$ cat config.mk
export PLATFORM = ihp-sg13g2
export DESIGN_NAME = key_output_fifo
export DESIGN_NICKNAME = d
export VERILOG_FILES = /design/src/rtl/key_output_fifo.sv
export SDC_FILE = /design/constraint.sdc
export NUM_CORES = 1
export LEC_CHECK = 0
export BUFFER_PORTS_ARGS = -buffer_cell sg13g2_buf_2
export CAP_MARGIN = 20
export CORE_ASPECT_RATIO = 0.5
export CORE_MARGIN = 20
export CORE_UTILIZATION = 60
export DETAILED_ROUTE_END_ITERATION = 16
export GPL_TIMING_DRIVEN = 0
export PLACE_DENSITY = 0.86
export SYNTH_ARGS = -nofsm -noshare
export SYNTH_HDL_FRONTEND = slang
export SYNTH_SLANG_ARGS = --single-unit
$ cat constraint.sdc
create_clock -name i_clk -period 2.1 [get_ports i_clk]
set_input_delay 0 -clock i_clk [delete_from_list [all_inputs] [get_ports i_clk]]
set_output_delay 0 -clock i_clk [all_outputs]
set_load 0.01 [all_outputs]
$ cat src/rtl/key_output_fifo.sv
// Keypoint output FIFO.
// Captures scored keypoints from the keypoint buffer during a frame, holds
// them in a show-ahead FIFO and hands them downstream on a valid/ready port.
// A small IDLE/RUN/FLUSH controller tracks the frame and pulses
// o_frame_done once the FIFO has drained after the last pixel.
//
// Handshake: a keypoint leaves the FIFO on every rising edge where
// o_valid=1 and i_ready=1; o_valid depends only on registered state and
// never on i_ready or i_hit, and the data outputs stay stable while
// o_valid=1 and no pop occurs.
//
// DEPTH must be a power of two and at least 4. The pointers carry one
// extra wrap bit so full and empty are distinguishable without a counter.
// o_state_dbg exposes the controller state: 0=IDLE, 1=RUN, 2=FLUSH.
module key_output_fifo #(
    parameter int unsigned DEPTH     = 16,
    parameter logic [7:0]  SCORE_MIN = 8'd0
) (
    input  logic        i_clk,
    input  logic        i_rst,
    input  logic        i_frame_start,
    input  logic        i_frame_end,
    input  logic        i_hit,
    input  logic [9:0]  i_coor_x,
    input  logic [9:0]  i_coor_y,
    input  logic [9:0]  i_depth,
    input  logic [7:0]  i_score,
    input  logic [11:0] i_sin,
    input  logic [11:0] i_cos,
    input  logic        i_ready,
    output logic        o_valid,
    output logic [9:0]  o_coor_x,
    output logic [9:0]  o_coor_y,
    output logic [9:0]  o_depth,
    output logic [7:0]  o_score,
    output logic [11:0] o_sin,
    output logic [11:0] o_cos,
    output logic [9:0]  o_kp_count,
    output logic        o_overflow,
    output logic        o_frame_done,
    output logic        o_full,
    output logic        o_empty,
    output logic [1:0]  o_state_dbg
);

    localparam int unsigned AW = $clog2(DEPTH);
    localparam int unsigned EW = 62;

    typedef enum logic [1:0] {
        ST_IDLE  = 2'd0,
        ST_RUN   = 2'd1,
        ST_FLUSH = 2'd2
    } state_t;

    state_t          state_q, state_d;
    logic [AW:0]     wptr_q, wptr_d;
    logic [AW:0]     rptr_q, rptr_d;
    logic [EW-1:0]   mem_q [DEPTH];
    logic [9:0]      kp_count_q, kp_count_d;
    logic            overflow_q, overflow_d;

    logic            full;
    logic            empty;
    logic            push_req;
    logic            restart;
    logic            do_pop;
    logic            accept;
    logic            drop;
    logic            frame_done;
    logic [AW-1:0]   waddr;
    logic [EW-1:0]   wdata;
    logic [EW-1:0]   head;

    // Occupancy: equal pointers mean empty, differing only in the wrap bit means full.
    assign empty = (wptr_q == rptr_q);
    assign full  = (wptr_q[AW] != rptr_q[AW]) && (wptr_q[AW-1:0] == rptr_q[AW-1:0]);

    // Vacant buffer slots carry score 0 and never exceed SCORE_MIN, so they are skipped.
    assign push_req = (state_q != ST_IDLE) && i_hit && (i_score > SCORE_MIN);

    // A new frame starting mid-frame discards whatever is still queued.
    assign restart = i_frame_start && (state_q != ST_IDLE);

    // A pop on the discarding cycle is meaningless since the contents are dropped anyway.
    assign do_pop = !empty && i_ready && !restart;

    // Full with a simultaneous pop frees the head slot, so the push still fits.
    assign accept = push_req && (restart || !full || do_pop);
    assign drop   = push_req && !accept;

    assign waddr = restart ? '0 : wptr_q[AW-1:0];
    assign wdata = {i_coor_x, i_coor_y, i_depth, i_score, i_sin, i_cos};

    // Controller next state and the frame-done pulse; i_frame_start wins over i_frame_end.
    always_comb begin
        state_d    = state_q;
        frame_done = 1'b0;
        case (state_q)
            ST_IDLE: begin
                if (i_frame_start) begin
                    state_d = ST_RUN;
                end
            end
            ST_RUN: begin
                if (i_frame_start) begin
                    state_d = ST_RUN;
                end else if (i_frame_end) begin
                    state_d = ST_FLUSH;
                end
            end
            ST_FLUSH: begin
                if (i_frame_start) begin
                    state_d = ST_RUN;
                end else if (empty) begin
                    state_d    = ST_IDLE;
                    frame_done = !i_rst;
                end
            end
            default: begin
                state_d = ST_IDLE;
            end
        endcase
    end

    // Pointer, keypoint counter and overflow flag next-state logic.
    always_comb begin
        wptr_d     = wptr_q;
        rptr_d     = rptr_q;
        kp_count_d = kp_count_q;
        overflow_d = overflow_q;

        if (restart) begin
            wptr_d = accept ? (AW+1)'(1) : '0;
            rptr_d = '0;
        end else begin
            if (accept) begin
                wptr_d = wptr_q + (AW+1)'(1);
            end
            if (do_pop) begin
                rptr_d = rptr_q + (AW+1)'(1);
            end
        end

        if (i_frame_start) begin
            kp_count_d = accept ? 10'd1 : 10'd0;
            overflow_d = 1'b0;
        end else begin
            if (accept && (kp_count_q != 10'd1023)) begin
                kp_count_d = kp_count_q + 10'd1;
            end
            if (drop) begin
                overflow_d = 1'b1;
            end
        end
    end

    // Control registers with synchronous reset overriding every other input.
    always_ff @(posedge i_clk) begin
        if (i_rst) begin
            state_q    <= ST_IDLE;
            wptr_q     <= '0;
            rptr_q     <= '0;
            kp_count_q <= '0;
            overflow_q <= 1'b0;
        end else begin
            state_q    <= state_d;
            wptr_q     <= wptr_d;
            rptr_q     <= rptr_d;
            kp_count_q <= kp_count_d;
            overflow_q <= overflow_d;
        end
    end

    // Entry storage; contents are only visible through the head mux, so no reset is needed.
    always_ff @(posedge i_clk) begin
        if (!i_rst && accept) begin
            mem_q[waddr] <= wdata;
        end
    end

    // Show-ahead head; an empty FIFO presents zeros rather than stale storage.
    assign head = empty ? '0 : mem_q[rptr_q[AW-1:0]];

    assign o_coor_x     = head[61:52];
    assign o_coor_y     = head[51:42];
    assign o_depth      = head[41:32];
    assign o_score      = head[31:24];
    assign o_sin        = head[23:12];
    assign o_cos        = head[11:0];

    assign o_valid      = !empty;
    assign o_empty      = empty;
    assign o_full       = full;
    assign o_kp_count   = kp_count_q;
    assign o_overflow   = overflow_q;
    assign o_frame_done = frame_done;
    assign o_state_dbg  = state_q;

endmodule

Yosys cells after proc, flatten, opt, wreduce, memory -nomap -nowiden
Memories as Yosys holds them, arrays and structs flattened. A register that Yosys moved wholly into a read port is not among the register bits.
Cells that the tools add are included.
Operators by class
  add/subtract/negate cells: 3
  order comparisons: 1
  eq/ne operators: 9
  multiplexer cells: 21
  reduce and logical (&&, ||, !) cells: 24
Operators by type and width (number)
  62-bit two-way mux: 1
  10-bit two-way mux: 2
  4-bit two-way mux: 3
  10-bit by 1-bit adder with 10-bit output (second input constant): 1
  5-bit by 1-bit adder with 5-bit output (second input constant): 2
  1-bit logical AND: 10
  2-bit two-way mux: 5
  5-bit two-way mux: 2
  10-bit != test (second input constant): 1
  8-bit by 1-bit greater-than comparator with 1-bit output (second input constant): 1
  1-bit two-way mux: 7
  3-bit != test (second input constant): 2
  2-bit case mux with 3 select lines: 1
  2-bit nonzero test: 3
  5-bit == test: 1
  1-bit zero test: 5
  4-bit == test: 1
  2-bit OR reduction: 2
  3-bit AND reduction: 1
  2-bit by 1-bit == test with 1-bit output (second input constant): 1
  2-bit == test (second input constant): 1
  2-bit zero test: 1
  1-bit logical OR: 2
  2-bit != test (second input constant): 1
  1-bit != test: 1
Word-level totals
  register bits: 23
  bits in writable memories: 992
  input bits: 68
  output and inout port bits: 79
  memories: 1
Memories
  mem_q: words 16, width 62, read ports 1, clocked after memory_dff 1, wr ports 1, RTL line 58  | logic [EW-1:0] mem_q [DEPTH];

Depth between registers and ports, before layout
Gate-level depths: netlist of the first run.
  depth in word-level cells: 9
  depth in mapped cells: 12

Worst setup path after synthesis of the first run
No wires, ideal clock.
  path kind: register to register
  from: register state_q[1], in the netlist o_state_dbg[1]
  to: memory mem_q[9][10]
  data arrival time: 1.457 ns
  data required time: 1.978 ns
  setup slack: 0.521 ns
  cell stages (with the launch flop): 13
  path buffers: 7
  period minus slack after synthesis: 1.579 ns
  cell sequence: dfrbpq_1 buf_8 o21ai_1 buf_8 and3_1 buf_8 a21o_2 buf_16 buf_16 nor3_2 buf_16 buf_16 mux2_1
On the way
  cells in the longest elaborated chain, start to end: 9
RTL lines
  start, declared: RTL line 55  | state_t state_q, state_d;
  start signal, assigned: RTL line 166  | state_q <= state_d;
  2-bit nonzero test *: RTL line 79, 82
  1-bit logical AND: RTL line 82  | assign restart = i_frame_start && (state_q != ST_IDLE);
  1-bit zero test: RTL line 85  | assign do_pop = !empty && i_ready && !restart;
  1-bit logical AND: RTL line 85
  1-bit logical OR: RTL line 88  | assign accept = push_req && (restart || !full || do_pop);
  1-bit logical AND: RTL line 88
  1-bit logical AND: RTL line 176  | if (!i_rst && accept) begin
  1-bit two-way mux: RTL line 176
  1-bit two-way mux (implied by the code): RTL line 177  | mem_q[waddr] <= wdata;
  end, declared: RTL line 58
Every way passes the cells marked *; elsewhere a longest branch is shown, timed or not.

Worst setup path after layout of the first run
  from: register rptr_q[4]
  to: memory mem_q[12][45]
On the way
  cells in the longest elaborated chain, start to end: 9
RTL lines
  start, declared: RTL line 57  | logic [AW:0] rptr_q, rptr_d;
  start signal, assigned: RTL line 168  | rptr_q <= rptr_d;
  5-bit == test or 1-bit != test (tied branches): RTL line 75, 76
  1-bit zero test or 1-bit logical AND (tied branches): RTL line 85, 76
  1-bit logical AND or 1-bit zero test (tied branches): RTL line 85, 88
  1-bit logical AND or 1-bit logical OR (tied branches): RTL line 85, 88
  1-bit logical OR *: RTL line 88
  1-bit logical AND *: RTL line 88
  1-bit logical AND *: RTL line 176
  1-bit two-way mux *: RTL line 176
  1-bit two-way mux (implied by the code) *: RTL line 177
Marks and branches as above.

==> flow_metrics.env, run 1 <==
export IMPL_max_slew_margin_rel_pct=82.7
export IMPL_syn_area_per_cell_um2=30.6
export IMPL_grt_busiest_layer="Metal2"
export IMPL_yosysMostFrequentCell="dfrbpq_1"
export IMPL_ant_nets=0
export IMPL_core_mm2=0.145
export IMPL_synthTopCellsByCount="dfrbpq_1, mux2_1, mux4_1"
export IMPL_cts_tree="done"
export IMPL_ys_seq_area_share_pct=56.6
export IMPL_grt_ovfl_total=0
export IMPL_avgViaCountPerCell=6.44
export IMPL_synth_ff_type="dfrbpq_1"
export IMPL_outcome="finished, violations left"
export IMPL_fin_tns_setup_ns=0
export IMPL_setup_viol=0
export IMPL_ir_worst_vdd_uv=5860
export IMPL_root_buffer="buf_16"
export IMPL_drc=0
export IMPL_synthTopCellsByArea="dfrbpq_1, mux2_1, mux4_1"
export IMPL_reg2reg_to="mem_q[12][45]"
export IMPL_violations="fanout limit"
export IMPL_syn_cell_area_mm2=0.0882
export IMPL_hold_depth=4
export IMPL_wl_per_cell_um=41.2
export IMPL_yosysUniqueCellTypes=38
export IMPL_cts_max_level=5
export IMPL_cp_slowest_cell="xor2_1"
export IMPL_arrival_ns=2.30
export IMPL_critical_path_max_stage_delay_ns=0.35
export IMPL_die_h_um=311
export IMPL_numCtsBuffers=177
export IMPL_dr_pass1_iters=5
export IMPL_place_port_buffers=82
export IMPL_holdWs_ns=0.205
export IMPL_holdPathEnd="o_state_dbg[1]"
export IMPL_required_ns=2.37
export IMPL_row_count=71
export IMPL_hold_class="in -> reg"
export IMPL_drv_slew=0
export IMPL_rsz0062_at_grt="no"
export IMPL_reg2reg_from="rptr_q[4]"
export IMPL_yosysTopAreaCellShare_pct=56.6
export IMPL_track_usage_pct=12.8
export IMPL_clk_pin_slew_ns=0.02
export IMPL_hold_viol=0
export IMPL_hp_start="i_frame_end"
export IMPL_crit_path_start_kind="register"
export IMPL_max_slew_worst_pin_slew_ns=0.434
export IMPL_fin_crit_sh_pct=96.8
export IMPL_clkLatencyLatePin_ns=0.41
export IMPL_num_nets_final=4540
export IMPL_routabilityCongestion=0.456
export IMPL_drv_fanout=1
export IMPL_dieArea_mm2=0.181
export IMPL_grt_start_max_net_pins=17
export IMPL_yosysWarnings=1
export IMPL_dp_hpwl_um=131000
export IMPL_regToRegSetupSlack_ns=0.07
export IMPL_first_global_vias=30848
export IMPL_path_buf_inv=7
export IMPL_fin_util_pct=74.8
export IMPL_cts_sinks=1019
export IMPL_first_iter_violations=1605
export IMPL_p_leak_nw=3350
export IMPL_grt_metal4_usage_pct=0.521
export IMPL_worst_slack_ns=0.0665
export IMPL_crit_chain="xor2_1 -> and3_1 -> buf_8 -> a21o_2 -> buf_16 -> buf_16 -> buf_4 -> nor2_2 -> buf_16 -> buf_16 -> buf_2 -> mux2_1"
export IMPL_cp_max_fo=8
export IMPL_n_antenna_cell=0
export IMPL_skew_ns=0.0211
export IMPL_power_w=0.0481
export IMPL_use_metal2_pct=32.1
export IMPL_use_metal3_pct=19.8
export IMPL_die_x_um=582
export IMPL_yosysTopAreaCell="dfrbpq_1"
export IMPL_antenna_found_initial=0
export IMPL_path_class="reg -> reg"
export IMPL_critical_path_top_delay_family="buffers and inverters"
export IMPL_r2r_cells=12
export IMPL_areaGrowthSynthToFinish_pct=23.3
export IMPL_cp_common_cell="buf_16"
export IMPL_synth_cells=2880
export IMPL_pre_cts_slack_ns=-0.812
export IMPL_fin_crit_ns=2.03
export IMPL_cp_end_kind="register"
export IMPL_fmax_mhz=492
export IMPL_clockBufferDepth=4
export IMPL_max_cap_violations=0
export IMPL_initial_core_util_pct=60.7
export IMPL_ioPinCount=147
export IMPL_ys_seq_elements=1019
export IMPL_drive_gt1_share_pct=14.0
export IMPL_via_count=28782
export IMPL_drt_total_wl_um=184000
export IMPL_power_density_mw_per_mm2=443
export IMPL_grt_pass1_wl_um=267000
export IMPL_taps=0
power by group:
| group | switching [W] | total [W] | internal [W] |
|---|---|---|---|
| sequential | 0.000203 | 0.0272 | 0.0270 |
| combinational | 0.00120 | 0.00254 | 0.00133 |
| clock | 0.00602 | 0.0184 | 0.0123 |
flip-flops by register name, indices dropped and copies added, names as in the netlist, named ones only:
register / flops
o_kp_count: 10
o_state_dbg: 2
rptr_q: 5
wptr_q: 5
o_overflow: 1
mem_q: 992
layout make-up:
| class | instances | area (um^2) |
|---|---|---|
| plain buffers | 343 | 6430 |
| clock buffers | 178 | 8070 |
| fillers | 4848 | 36700 |
| inverters | 16 | 88.9 |
| multi-input cells | 1497 | 31900 |
| flip-flops and latches | 1019 | 49900 |
| tie cells | 1019 | 7400 |
| repair buffers | 399 | 4940 |
cell families after synthesis:
family	count (synthesis)	share of synthesized area (%)
simple gates	140	1.64
compound gates	47	0.555
flops	1019	56.6
buf+inv	363	7.28
mux	1302	33.8
xor+xnor	8	0.132
other cells	1	0.00823
worst max path at each step:
stage,from,end,slack (ns),depth (start not counted)
3_5_place_dp,o_state_dbg[1],mem_q[7][14],-0.81,14
2_1_floorplan,o_state_dbg[1],mem_q[9][10],0.52,12
4_1_cts,register,o_score[7],0.001,8
3_3_place_gp,register,o_coor_y[2],0.28,7
6_report,rptr_q[4],mem_q[12][45],0.07,12
5_1_grt,wptr_q[2],o_coor_y[2],0.005,13
routing by layer:
metal	up-vias	wire length, um
Metal2	14037	100000
Metal1	13966	-
Metal5	-	240
Metal4	12	6210
Metal3	767	77400
worst reg2reg max path: stages (launching register included):
cell      delay [ns]
dfrbpq_1        0.21
xor2_1          0.35
and3_1          0.24
buf_8           0.10
a21o_2          0.13
buf_16          0.09
buf_16          0.07
buf_4           0.11
nor2_2          0.07
buf_16          0.10
buf_16          0.09
buf_2           0.16
mux2_1          0.19
cell usage in the layout (no fill, tap or decap), types with 3 or more instances in the layout:
cell           synthesis  final
and3_1                 5      5
xnor2_1                7      7
dlygate4sd3_1          0     68
dfrbpq_2               0      5
nor4_2                 3      3
buf_2                 32    172
mux4_1               310    310
and2_1                68     68
nor2_1                 5      5
nor3_2                 6      6
dfrbpq_1            1019   1014
buf_16                73    255
mux2_1               992    992
a21o_1                10     10
inv_1                 16     15
nand3_1               15     15
or2_1                  3      3
nand4_1                5      5
buf_8                 51     95
and4_1                 4      4
tiehi                  1   1019
buf_4                 20     79
a21oi_1               20     20
or3_1                  5      5
nor2b_1                4      4
nor4_1                 3      3
buf_1                171    251
o21ai_1               12     12
per-stage QoR:
stage	area [um^2]	std cells
final	109000	4471
after global routing	109000	4471
after CTS	108000	4467
after detailed placement	98000	4214
after global placement	96300	3980
after floorplan	95600	3898
what timing repair did:
action                                  4_1_cts  5_1_grt
endpoints found under the hold margin       509        0
endpoints found under the setup margin      866      260
setup buffers                                 8        7
hold buffers                                 68        0
pin swaps                                     6        3
resized for setup                           283       34
Power figures use the tool's default switching activity.
==> inputs of run 2 (changes only) <==
- CORE_UTILIZATION: 60 -> 56
- PLACE_DENSITY: 0.86 -> 0.81
==> run 2 against run 1 <==
Net effect:
- the flow still finishes with violations (fanout limit)
- total power about the same
- die area up 6.4%
- worst hold slack worse by 0.010 ns
- sequential share of layout area up 0.11 points
- maximum frequency up 1.1%
- combinational power down 2%
- clock-buffer cell count unchanged
- critical path depth up 4
- via count down 2.9%
- critical path type unchanged
- critical endpoint is now mem_q[5][24]
- largest power group unchanged
==> flow_metrics.env, run 2 (synthesis gave the netlist of run 1 again) <==
export IMPL_r2r_cells=16
export IMPL_ir_worst_vdd_uv=9280
export IMPL_pre_cts_slack_ns=-0.851
export IMPL_max_slew_margin_rel_pct=81.8
export IMPL_clk_pin_slew_ns=0.02
export IMPL_num_nets_final=4534
export IMPL_regArea_mm2=0.0499
export IMPL_critical_path_max_stage_delay_ns=0.21
export IMPL_clkLatencyLatePin_ns=0.41
export IMPL_skew_ns=0.0147
export IMPL_hold_class="in -> reg"
export IMPL_die_h_um=321
export IMPL_cp_max_fo=8
export IMPL_row_count=73
export IMPL_cts_sinks=1019
export IMPL_setup_viol=0
export IMPL_fin_crit_sh_pct=95.8
export IMPL_p_leak_nw=3880
export IMPL_fillCellCount=5898
export IMPL_hp_start="i_frame_end"
export IMPL_routabilityCongestion=0.460
export IMPL_layout_commonest_cell="tiehi"
export IMPL_crit_chain="buf_8 -> o21ai_1 -> buf_2 -> buf_4 -> and3_1 -> buf_8 -> a21o_2 -> buf_16 -> buf_16 -> buf_4 -> nor3_2 -> buf_16 -> buf_8 -> buf_16 -> buf_8 -> mux2_1"
export IMPL_ant_nets=0
export IMPL_dp_hpwl_um=131000
export IMPL_clockBufferDepth=4
export IMPL_antenna_found_initial=0
export IMPL_worst_slack_ns=0.0877
export IMPL_dr_pass1_iters=5
export IMPL_power_density_mw_per_mm2=444
export IMPL_taps=0
export IMPL_ioPinCount=147
export IMPL_required_ns=2.37
export IMPL_rsz0062_at_grt="no"
export IMPL_first_iter_violations=1314
export IMPL_grt_ovfl_total=0
export IMPL_root_buffer="buf_16"
export IMPL_largest_reg_flops=992
export IMPL_multi_input_area_mm2=0.0319
export IMPL_cts_max_level=5
export IMPL_path_class="reg -> reg"
export IMPL_hold_depth=4
export IMPL_violations="fanout limit"
export IMPL_avgViaCountPerCell=6.26
export IMPL_place_port_buffers=82
export IMPL_max_slew_worst_pin_slew_ns=0.456
export IMPL_first_global_vias=30634
export IMPL_reg2reg_to="mem_q[5][24]"
export IMPL_arrival_ns=2.28
export IMPL_max_cap_violations=0
export IMPL_grt_start_max_net_pins=17
export IMPL_areaGrowthSynthToFinish_pct=23.0
export IMPL_stdcell_count=4465
export IMPL_track_usage_pct=11.8
export IMPL_cp_end_kind="register"
export IMPL_dieArea_mm2=0.193
export IMPL_grt_pass1_wl_um=261000
export IMPL_fin_util_pct=70.0
export IMPL_cts_tree="done"
export IMPL_via_count=27956
export IMPL_outcome="finished, violations left"
export IMPL_crit_path_start_kind="register"
export IMPL_drv_slew=0
export IMPL_drt_total_wl_um=179000
export IMPL_fin_crit_ns=2.01
export IMPL_hold_viol=0
export IMPL_fmax_mhz=497
export IMPL_final_cell_mix="tiehi, dfrbpq_1, mux2_1"
export IMPL_dp_cells=4214
export IMPL_die_x_um=601
export IMPL_drc=0
export IMPL_wl_per_cell_um=40.1
export IMPL_holdPathEnd="o_state_dbg[1]"
export IMPL_regToRegSetupSlack_ns=0.09
export IMPL_cp_slowest_cell="dfrbpq_1"
export IMPL_core_mm2=0.155
export IMPL_drv_fanout=1
export IMPL_n_antenna_cell=0
export IMPL_numCtsBuffers=177
export IMPL_initial_core_util_pct=57.0
export IMPL_drive_gt1_share_pct=14.1
export IMPL_reg2reg_from="o_state_dbg[1]"
export IMPL_regMostFlops="mem_q"
-- run 2: metrics by stage --
step                TNS (ns)  hold slack [ns]  cell area (um^2)  total power (W)
floorplan                  0            0.116             95600           0.0290
global placement           0            0.194             96300           0.0296
detailed placement   -183.14            0.207             98000           0.0298
CTS                        0           0.0785            108000           0.0480
global route               0            0.131            108000           0.0490
finish                     0            0.195            108000           0.0481
-- run 2: worst max path at each step --
stage / from / to / slack, ns
6_report: o_state_dbg[1] / mem_q[5][24] / 0.09
5_1_grt: wptr_q[2] / o_cos[4] / 0.002
4_1_cts: o_state_dbg[0] / mem_q[12][50] / 0.001
3_5_place_dp: o_state_dbg[1] / mem_q[7][2] / -0.85
3_3_place_gp: register / o_coor_y[0] / 0.18
2_1_floorplan: o_state_dbg[1] / mem_q[9][10] / 0.52
-- run 2: repair_timing --
item                                    CTS  global route
pin swaps                                 6             1
endpoints found under the hold margin   515             0
endpoints found under the setup margin  871           654
gates resized for setup                 280            26
hold buffers                             68             0
setup buffers                             7             2
cloned                                    0             0
-- run 2: final cells by class --
type	count	share of cell area, %
plain buffers	342	5.88
multi-input cells	1497	29.4
clock buffers	178	7.44
repair buffers	394	4.37
flip-flops and latches	1019	46.0
tie cells	1019	6.82
inverters	16	0.0853
-- run 2: power breakdown --
group	internal, W	switching, W	total, W
logic	0.00131	0.00118	0.00250
registers	0.0270	0.000200	0.0272
clock network	0.0123	0.00605	0.0184
total	0.0407	0.00743	0.0481
-- run 2: critical path, delay by kind of cell (launching register included) --
kind                   cells  cell delay, ns
buffers and inverters     11            1.02
multiplexers               1            0.19
AO/OA/AOI/OAI              2            0.22
flip-flops                 1            0.21
AND/OR/NAND/NOR            2            0.24
-- run 2: layer usage --
metal | vias up | part of all wire (%) | wire, um | GRT usage (%)
Metal1 | 13966 | - | - | -
Metal2 | 13557 | 54 | 96500 | 28.7
Metal3 | 427 | 44 | 78300 | 19.0
Metal4 | 6 | 2.1 | 3800 | 0.433
Metal5 | - | 0.18 | 326 | 0.0817
==> inputs of run 3 (changes only) <==
- BUFFER_PORTS_ARGS: -buffer_cell sg13g2_buf_2 -> default
- CORE_UTILIZATION: 56 -> 60
- DONT_BUFFER_PORTS: default -> 1
- PLACE_DENSITY: 0.81 -> 0.85
==> run 3 against run 2 <==
Net effect:
- the flow still finishes with violations (fanout limit)
- clock-buffer cell count stayed put
- first-iteration DRC count is 19% higher
- core utilization is 4.0 points higher
- largest cell class unchanged
- largest power group unchanged
==> flow_metrics.env, run 3 (synthesis gave the netlist of run 1 again) <==
export IMPL_outcome="finished, violations left"
export IMPL_violations="fanout limit"
export IMPL_switching_share_pct=15.5
export IMPL_fin_util_pct=74.0
export IMPL_cts_tree="done"
export IMPL_ir_worst_vdd_uv=9200
export IMPL_power_frac_seq_pct=56.7
export IMPL_ioPinCount=147
export IMPL_crit_chain="buf_8 -> o21ai_1 -> buf_2 -> buf_8 -> and3_1 -> buf_8 -> a21oi_2 -> buf_8 -> buf_4 -> and4_2 -> buf_16 -> buf_16 -> buf_2 -> mux2_1"
export IMPL_max_slew_margin_rel_pct=81.1
export IMPL_dp_cells=4131
export IMPL_grt_start_max_net_pins=17
export IMPL_power_density_mw_per_mm2=447
export IMPL_cp_slowest_cell="dfrbpq_2"
export IMPL_clockBufferDepth=4
export IMPL_pre_cts_slack_ns=-0.863
export IMPL_skew_ns=0.0125
export IMPL_p_leak_nw=3380
export IMPL_stdcell_count=4389
export IMPL_drv_fanout=1
export IMPL_hold_class="in -> reg"
export IMPL_p_int_w=0.0406
export IMPL_clk_pin_slew_ns=0.03
export IMPL_dp_hpwl_um=131000
export IMPL_max_slew_worst_pin_slew_ns=0.474
export IMPL_avgViaCountPerCell=6.46
export IMPL_antenna_found_initial=0
export IMPL_fin_crit_ns=2.01
export IMPL_cts_sinks=1019
export IMPL_max_cap_violations=0
export IMPL_final_cell_mix="tiehi, dfrbpq_1, mux2_1"
export IMPL_grt_pass1_wl_um=264000
export IMPL_setup_viol=0
export IMPL_fin_crit_sh_pct=95.9
export IMPL_clkLatencyLatePin_ns=0.41
export IMPL_track_usage_pct=12.7
export IMPL_power_w=0.0481
export IMPL_layout_commonest_cell="tiehi"
export IMPL_critical_path_max_stage_delay_ns=0.21
export IMPL_die_h_um=311
export IMPL_p_comb_share_pct=5.1
export IMPL_switching_power_w=0.00746
export IMPL_cts_max_level=5
export IMPL_arrival_ns=2.30
export IMPL_drive_gt1_share_pct=12.3
export IMPL_crit_path_start_kind="register"
export IMPL_fillCellCount=4971
export IMPL_dr_pass1_iters=5
export IMPL_cp_common_cell="buf_8"
export IMPL_fmax_mhz=497
export IMPL_initial_core_util_pct=60.7
export IMPL_wl_per_cell_um=41.6
export IMPL_dieArea_mm2=0.181
export IMPL_num_nets_final=4458
export IMPL_drc=0
export IMPL_grt_ovfl_total=0
export IMPL_power_frac_clock_pct=38.3
export IMPL_first_global_vias=30518
export IMPL_ant_nets=0
export IMPL_required_ns=2.38
export IMPL_largest_reg_flops=992
export IMPL_first_iter_violations=1561
export IMPL_row_count=71
export IMPL_core_mm2=0.145
export IMPL_via_count=28343
export IMPL_drt_total_wl_um=183000
export IMPL_path_class="reg -> reg"
export IMPL_root_buffer="buf_16"
export IMPL_areaGrowthSynthToFinish_pct=22.0
export IMPL_n_antenna_cell=0
export IMPL_drv_slew=0
export IMPL_cp_end_kind="register"
export IMPL_hold_viol=0
export IMPL_numCtsBuffers=177
export IMPL_regMostFlops="mem_q"
export IMPL_holdWs_ns=0.118
export IMPL_worst_slack_ns=0.0869
export IMPL_place_port_buffers=0
export IMPL_taps=0
export IMPL_routabilityCongestion=0.456
export IMPL_cp_max_fo=8
export IMPL_die_x_um=582
==> run 3: power groups by stage <==
stage / clock network, W / registers [W] / logic (W)
floorplan: 0 / 0.0274 / 0.00166
global placement: 0 / 0.0274 / 0.00211
detailed placement: 0 / 0.0274 / 0.00222
CTS: 0.0184 / 0.0272 / 0.00235
global route: 0.0191 / 0.0273 / 0.00261
finish: 0.0184 / 0.0272 / 0.00243
==> run 3: metal layers <==
| layer | up-vias | wire [um] | global-route usage [%] | part of all wire, % |
|---|---|---|---|---|
| Metal3 | 556 | 78600 | 20.2 | 43 |
| Metal1 | 13847 | - | - | - |
| Metal2 | 13936 | 99400 | 31.3 | 54 |
| Metal4 | 4 | 4600 | 0.340 | 2.5 |
| Metal5 | - | 21 | 0 | 0.011 |
==> run 3: worst paths after layout <==
| path | start | endpoint | slack [ns] | cells after the start |
|---|---|---|---|---|
| hold / removal | i_frame_end | o_state_dbg[1] | 0.12 | 3 |
| setup reg to reg | o_state_dbg[0] | mem_q[1][6] | 0.09 | 14 |
| setup / recovery | o_state_dbg[0] | mem_q[1][6] | 0.09 | 14 |
| hold reg to reg | mem_q[9][49] | mem_q[9][49] | 0.31 | 1 |
==> run 3: repair_timing <==
action,in CTS,in global routing
pin swaps,5,3
hold buffers,71,0
gates resized for setup,206,72
endpoints found under the hold margin,508,0
cloned,0,0
setup buffers,8,3
endpoints found under the setup margin,911,416
==> run 3: worst max-delay path: cells and delay by family (launching register included) <==
family / cells / cell delay [ns]
simple gates: 2 / 0.30
flops: 1 / 0.21
buf+inv: 9 / 1.00
mux: 1 / 0.21
compound gates: 2 / 0.19
==> run 3: cell type report <==
| type | instances | area (um^2) | area share (%) |
|---|---|---|---|
| sequential | 1019 | 49900 | 46.4 |
| multi-input combinational | 1497 | 31900 | 29.6 |
| clock buffer | 178 | 8070 | 7.50 |
| tie | 1019 | 7400 | 6.87 |
| buffer | 343 | 6360 | 5.91 |
| timing repair buffer | 317 | 3910 | 3.64 |
| inverter | 16 | 92.5 | 0.0860 |
==> run 3: metrics by stage <==
| step | setup TNS [ns] | instance area [um^2] |
|---|---|---|
| 2_1_floorplan | 0 | 95600 |
| 3_3_place_gp | 0 | 95600 |
| 3_5_place_dp | -227.27 | 97300 |
| 4_1_cts | 0 | 107000 |
| 5_1_grt | -0.00317 | 108000 |
| 6_report | 0 | 108000 |
